## config.mk

```make
export PLATFORM = ihp-sg13g2
export DESIGN_NAME = fb_arbiter
export DESIGN_NICKNAME = d
export VERILOG_FILES = /design/src/rtl/fb_pkg.sv /design/src/rtl/fb_addr_counter.sv /design/src/rtl/fb_arbiter.sv
export SDC_FILE = /design/constraint.sdc
export NUM_CORES = 1
export LEC_CHECK = 0
export ABC_AREA = 1
export BUFFER_PORTS_ARGS = -buffer_cell sg13g2_buf_2
export CAP_MARGIN = 10
export CORE_AREA = 18 18 152 155
export CTS_BUF_LIST = sg13g2_buf_16
export CTS_CLUSTER_SIZE = 8
export DETAILED_ROUTE_END_ITERATION = 6
export DIE_AREA = 0 0 170 173
export GPL_TIMING_DRIVEN = 0
export PLACE_DENSITY_LB_ADDON = 0.1
export SLEW_MARGIN = 40
export SYNTH_ARGS = -nofsm -noshare
export SYNTH_HDL_FRONTEND = slang
export SYNTH_SLANG_ARGS = --single-unit
```

## constraint.sdc

```tcl
create_clock -name clk -period 1 [get_ports clk]
set_input_delay 0.05 -clock clk [delete_from_list [all_inputs] [get_ports clk]]
set_output_delay 0.05 -clock clk [all_outputs]
set_load 0.05 [all_outputs]
```

## src/rtl/fb_pkg.sv

```systemverilog
// Shared constants and state encoding for the framebuffer RAM arbiter.
package fb_pkg;

  localparam int FB_RAM_WIDTH = 32;
  localparam int FB_N_BITS    = 480 * 360 * 24;

  // Registered grant: which requester owns the RAM port this cycle.
  typedef enum logic [1:0] {
    IDLE  = 2'd0,
    READ  = 2'd1,
    WRITE = 2'd2
  } fb_state_e;

endpackage

```

## src/rtl/fb_addr_counter.sv

```systemverilog
// Wrapping address counter: clear has priority, wraps MAX -> 0 on increment.
module fb_addr_counter #(
  parameter int MAX = 1,
  parameter int AW  = 1
) (
  input  logic          clk,
  input  logic          rst,
  input  logic          clr,
  input  logic          inc,
  output logic [AW-1:0] addr,
  output logic          at_max
);

  localparam logic [AW-1:0] MAX_A = AW'(MAX);

  logic [AW-1:0] addr_q, addr_d;

  assign at_max = (addr_q == MAX_A);
  assign addr   = addr_q;

  // Next address: clear beats increment so a restart always lands on 0.
  always_comb begin
    addr_d = addr_q;
    if (clr)      addr_d = '0;
    else if (inc) addr_d = at_max ? '0 : addr_q + 1'b1;
  end

  // Address register.
  always_ff @(posedge clk or negedge rst) begin
    if (!rst) addr_q <= '0;
    else      addr_q <= addr_d;
  end

endmodule

```

## src/rtl/fb_arbiter.sv

```systemverilog
// Single-port framebuffer RAM shared between display reader (priority) and writer.
module fb_arbiter
  import fb_pkg::*;
#(
  parameter  int RAM_WIDTH    = FB_RAM_WIDTH,
  parameter  int N_BITS       = FB_N_BITS,
  localparam int RAM_DEPTH    = N_BITS / RAM_WIDTH,
  localparam int MAX_ADDRESS  = RAM_DEPTH - 1,
  localparam int ADDRESS_BITS = $clog2(RAM_DEPTH)
) (
  input  logic                    clk,
  input  logic                    rst,
  input  logic                    frame_start,
  input  logic                    visible,
  input  logic                    rd_req,
  output logic                    rd_valid,
  output logic [RAM_WIDTH-1:0]    rd_data,
  input  logic                    wr_valid,
  input  logic [RAM_WIDTH-1:0]    wr_data,
  output logic                    wr_ready,
  output logic                    wr_frame_done,
  output logic [ADDRESS_BITS-1:0] ram_addr,
  output logic                    ram_we,
  output logic [RAM_WIDTH-1:0]    ram_wdata,
  input  logic [RAM_WIDTH-1:0]    ram_rdata
);

  fb_state_e               state_q, state_d;
  logic [ADDRESS_BITS-1:0] ram_addr_q, ram_addr_d;
  logic [ADDRESS_BITS-1:0] rd_addr, wr_addr;
  logic [RAM_WIDTH-1:0]    wr_reg_q, wr_reg_d;
  logic                    rd_valid_q;
  logic                    wr_last_q, wr_last_d;
  logic                    wr_frame_done_q;
  logic                    rd_hit;
  logic                    wr_at_max;
  logic                    rd_at_max_unused;

  // Display reads only count during the active area and always win the port.
  assign rd_hit   = visible && rd_req;
  assign wr_ready = wr_valid && !rd_hit;

  // Grant selection and the RAM command it launches next cycle.
  always_comb begin
    state_d    = IDLE;
    ram_addr_d = ram_addr_q;
    wr_reg_d   = wr_reg_q;
    wr_last_d  = 1'b0;
    if (rd_hit) begin
      state_d    = READ;
      ram_addr_d = rd_addr;
    end else if (wr_ready) begin
      state_d    = WRITE;
      ram_addr_d = wr_addr;
      wr_reg_d   = wr_data;
      wr_last_d  = wr_at_max;
    end
  end

  // Grant/state register plus the read-return and frame-done pipelines.
  always_ff @(posedge clk or negedge rst) begin
    if (!rst) begin
      state_q         <= IDLE;
      ram_addr_q      <= '0;
      wr_reg_q        <= '0;
      rd_valid_q      <= 1'b0;
      wr_last_q       <= 1'b0;
      wr_frame_done_q <= 1'b0;
    end else begin
      state_q         <= state_d;
      ram_addr_q      <= ram_addr_d;
      wr_reg_q        <= wr_reg_d;
      rd_valid_q      <= (state_q == READ);
      wr_last_q       <= wr_last_d;
      wr_frame_done_q <= wr_last_q;
    end
  end

  // Display read pointer; frame_start restarts it, overriding a same-cycle increment.
  fb_addr_counter #(.MAX(MAX_ADDRESS), .AW(ADDRESS_BITS)) u_rd_cnt (
    .clk    (clk),
    .rst    (rst),
    .clr    (frame_start),
    .inc    (state_d == READ),
    .addr   (rd_addr),
    .at_max (rd_at_max_unused)
  );

  // Writer pointer; runs freely across frames.
  fb_addr_counter #(.MAX(MAX_ADDRESS), .AW(ADDRESS_BITS)) u_wr_cnt (
    .clk    (clk),
    .rst    (rst),
    .clr    (1'b0),
    .inc    (state_d == WRITE),
    .addr   (wr_addr),
    .at_max (wr_at_max)
  );

  assign ram_addr      = ram_addr_q;
  assign ram_we        = (state_q == WRITE);
  assign ram_wdata     = wr_reg_q;
  assign rd_valid      = rd_valid_q;
  assign rd_data       = rd_valid_q ? ram_rdata : '0;
  assign wr_frame_done = wr_frame_done_q;

endmodule

```

Word level (Yosys, flattened, before mapping)
Cells that the tools add are included.
Word-level totals
  bits in registers: 88
  input port bits: 70
  output and inout port bits: 85
Operators by class
  $add $sub $neg: 2
  equal/unequal tests: 6
  mux-type cells: 11
  bitwise operators: 1
  reduce and logical (&&, ||, !) cells: 6
Operators with widths (count)
  $mux W17: 6
  $add A17 B1 Y17 const B: 2
  $eq A17 B17 Y1 const B: 2
  $mux W32: 1
  $eq A2 B1 Y1 const B: 2
  $eq A2 B2 Y1 const B: 2
  $mux W2: 2
  $reduce_bool A2 Y1: 2
  $logic_and A1 B1 Y1: 2
  $mux W1: 2
  $reduce_and A2 Y1: 1
  $logic_not A1 Y1: 1
  $not A1 Y1: 1

Logic depth before layout (Yosys ltp)
  depth after elaboration: 8
  gate-level depth with buffers: 9
  gate-level depth less buffers: 9

Cells and area by module
A second synthesis with hierarchy kept.
Second synthesis, totals
  cells, all modules: 601
  area, all modules: 8384.3 µm²
Modules (own cells, without submodules)
  fb_arbiter: instances 1, cells each 367, area each 5093.0 µm², sequential area each 2645.4 µm²
  fb_addr_counter: instances 2, cells each 117, area each 1645.7 µm², sequential area each 832.8 µm²

Least setup slack after synthesis
OpenSTA, ideal clock, no wires.
  kind: register to register
  from: register u_rd_cnt.addr_q[0] (netlist: u_rd_cnt.addr[0])
  to: register u_rd_cnt.addr_q[13] (netlist: u_rd_cnt.addr[13])
  library setup time: 119 ps
  arrival: 928 ps
  required time: 881 ps
  path slack: -47 ps
  cell stages (with the launch flop): 8
  path buffers: 0
  period minus slack after synthesis: 1047 ps
  cell sequence: dfrbpq_1 > nand2_2 > nor3_2 > nand4_1 > nor3_2 > nand3_1 > nand2_1 > nor2b_2
On the way
  cells in the longest elaborated chain, start to end: 4
Ends and longest elaborated chain
  from (decl): RTL line fb_addr_counter.sv:16  | logic [AW-1:0] addr_q, addr_d;
  from (signal assigned): RTL line fb_addr_counter.sv:31  | else addr_q <= addr_d;
  $add A17 B1 Y17 / $eq A17 B17 Y1 (equally long branches): RTL line fb_addr_counter.sv:25, fb_addr_counter.sv:18
  $mux W17 (*) (2 in a row): RTL line fb_addr_counter.sv:25  | else if (inc) addr_d = at_max ? '0 : addr_q + 1'b1;
  $mux W17 (*): RTL line fb_addr_counter.sv:24  | if (clr) addr_d = '0;
Every way passes the cells marked *; elsewhere a longest branch is shown, timed or not. The select of a mux whose other input is x is not followed.
A chain may end at the register's enable or synchronous reset.

Worst setup path after layout
Same ends and word-level chain as after synthesis.

==> flow_metrics.py <==
metrics = {
    "die": {
        "start_util": 0.4061,
        "rows": 36,
        "die_h_um": 173,
        "core_area_um2": 18160,
        "die_area_um2": 29410,
        "taps": 0,
        "io-pin-count": 155,
        "die_w_um": 170,
    },
    "clock_network": {
        "h-tree-depth": 4,
        "clk_pin_slew_ns": 0.03,
        "cts_tree": "done",
        "cts_buffer_depth": 2,
        "clock_sinks": 88,
        "clock_latency_ns": 0.22,
        "root_buffer": "buf_16",
        "numCtsBuffers": 17,
    },
    "min_path": {
        "worstHoldPathType": "primary input to flop",
        "holdPathStages": 2,
    },
    "synthesis": {
        "synth_top_flop_cell": "dfrbpq_1",
        "synth_compound_area_frac": 0.02312,
        "synthCells": 438,
        "yosysTopAreaCell": "dfrbpq_1",
        "synth_comb_area_leader": "simple AND/OR/NAND/NOR gates",
        "yosys-mux-area-fraction": 0.07874,
        "synth_common_cells": "104 x nand2_1, 88 x dfrbpq_1, 63 x inv_1, 39 x nor2_1, 32 x mux2_1",
        "yosys_warnings": 1,
        "syn_area_um2": 7374,
        "synth-xor-area-share": 0.01575,
        "synth_cell_types": 23,
        "ys_seq_elements": 88,
        "synthTopCellsByArea": "dfrbpq_1 58%, nand2_1 10%, mux2_1 7.9%, inv_1 4.7%, nor2_1 3.8%",
        "yosysSeqAreaShare": 0.5846,
        "yosys.area_share.simple": 0.2360,
        "synth.most_common_cell": "nand2_1",
        "synth_top_area_share": 0.5846,
        "syn_nets": 508,
        "syn_area_per_cell_um2": 16.83,
    },
    "place": {
        "portBuffers": 154,
        "gp_congestion": 0.4884,
        "place_hpwl_um": 13310,
    },
    "status": {
        "status": "finished with violations",
        "violations": "fanout limit, setup timing",
    },
    "drt": {
        "num_vias": 3692,
        "wl_per_cell_um": 25.38,
        "via_per_inst": 5.320,
        "drt_iter0_drc": 152,
        "drc": 0,
        "drtAntennaViolNets": 0,
        "wirelength_um": 17620,
        "dr.pass1.iters": 4,
    },
    "sta": {
        "clock_skew_ns": 0.01453,
        "final.period_utilization": 1.168,
        "fmax_mhz": 856.5,
        "final-setup-viol-count": 15,
        "setup_ws_ns": -0.1676,
        "final_max_slew_viol_count": 0,
        "max_slew_margin": 0.8798,
        "fanout_violations": 1,
        "hold_viol_final": 0,
        "rsz0062_at_grt": "true",
        "period_needed_ns": 1.168,
        "tightest_slew_ns": 0.3013,
        "whs_ns": 0.02858,
    },
    "global_route": {
        "grt_usage": 0.07789,
        "grt_start_max_net_pins": 17,
        "grt_overflow": 0,
        "grt_pass1_wl_um": 25870,
        "antenna_found_initial": 0,
        "grt_pass1_vias": 3746,
    },
    "pwr": {
        "cellLeakagePower_nw": 546.5,
        "p_int_mw": 8.324,
        "p_switching_mw": 2.225,
        "p_seq_frac": 0.515,
        "clkPwrFrac": 0.344,
        "max-vdd-ir-drop_v": 0.01313,
        "combPwrFrac": 0.142,
        "swShare": 0.2109,
        "p_per_area_nw_per_um2": 988.9,
    },
    "finish": {
        "synthToLayoutAreaGrowth_pct": 44.69,
        "drive_gt1_frac": 0.3963,
        "final_core_util": 0.5875,
        "diodes": 0,
        "nNetsFinal": 753,
    },
    "worst_setup_path": {
        "crit_path_max_fanout": 4,
        "start_kind": "flop",
        "r2r_cells": 8,
        "required_ns": 1.11,
        "end_kind": "flop",
        "worst-setup-path-type": "flop to flop",
        "arrival_ns": 1.27,
    },
    "flow_run": {
        "maxCapViolations": 0,
    },
}
critical path: stages (launching register included):
cell and delay [ns]:
dfrbpq_2 0.19, nand2_2 0.06, nor3_2 0.10, nand4_1 0.18
nor3_2 0.20, buf_1 0.12, nand4_1 0.11, nand2_1 0.07
nor2b_2 0.03
cell families (layout without fill, tap and decap cells):
| logic type | count (synthesis) | count (layout) |
|---|---|---|
| buf+inv | 78 | 334 |
| compound gates | 18 | 18 |
| flops | 88 | 88 |
| mux | 32 | 32 |
| simple gates | 214 | 214 |
| xor+xnor | 8 | 8 |
power groups by stage:
| stage | logic (mW) | clock network (mW) | registers [mW] |
|---|---|---|---|
| final | 1.50 | 3.62 | 5.43 |
| after global routing | 1.60 | 3.82 | 5.46 |
| after CTS | 1.45 | 3.68 | 5.42 |
| after detailed placement | 1.35 | 0 | 5.45 |
| after global placement | 1.30 | 0 | 5.46 |
| after floorplan | 0.430 | 0 | 5.84 |
placed cells by master (no fill, tap or decap), drive strengths merged:
master	n
nor2	42
inv	76
buf	250
nor2b	4
dfrbpq	88
nand2	107
nor3	31
nand4	4
and3	2
xor2	3
dlygate4sd3	8
a21oi	12
mux2	32
nand3	22
o21ai	4
xnor2	5
a22oi	1
nand2b	2
a221oi	1
routing by layer:
metal,wire [µm],global-route usage,share of wire
Metal5,0,0,0
Metal4,255,0,0.014
Metal3,8226,0.1273,0.47
Metal2,9134,0.1904,0.52
flip-flops by register name, indices dropped and copies added (netlist names):
signal	count
rd_valid	1
wr_last_q	1
wr_frame_done	1
ram_wdata	32
u_rd_cnt.addr	17
state_q	2
ram_addr	17
u_wr_cnt.addr	17
cell type report:
cell class	instances	area, µm²
Multi-Input combinational cell	272	2780
Sequential cell	88	4353
Clock inverter	13	70.76
Fill cell	970	7490
Timing Repair Buffer	229	2217
Clock buffer	17	771.1
Buffer	12	116.1
Inverter	63	361.1
through the flow:
stage / worst slack (ns) / area (µm²) / instances / total power [mW] / TNS [ns]
after floorplan: -0.03590 / 7390 / 438 / 6.274 / -0.07512
after global placement: -0.4312 / 8787 / 592 / 6.758 / -42.60
after detailed placement: -0.6213 / 8998 / 621 / 6.798 / -24.14
after CTS: -0.1199 / 10230 / 673 / 10.55 / -0.7750
after global routing: -0.2317 / 10670 / 694 / 10.87 / -2.545
final: -0.1676 / 10670 / 694 / 10.55 / -1.435
repair_timing:
item                                   in CTS  in global routing
gates resized for setup                    56                 53
pin swaps                                  13                 16
hold buffers                                0                  8
setup endpoints to repair                  93                 62
setup buffers                              24                 14
endpoints found under the hold margin       0                  8
final timing paths:
kind	startpoint	end	slack, ns
worst min-delay path	wr_data[15]	ram_wdata[15]	0.03
max in group asynchronous	rst	ram_wdata[24]	0.24
worst min register to register	wr_last_q	wr_frame_done	0.20
min in group asynchronous	rst	u_rd_cnt.addr[1]	0.21
worst max-delay path	u_rd_cnt.addr[0]	u_rd_cnt.addr[13]	-0.17
worst max register to register	u_rd_cnt.addr[0]	u_rd_cnt.addr[13]	-0.17
Note: power is estimated with default switching activity, not from simulation.
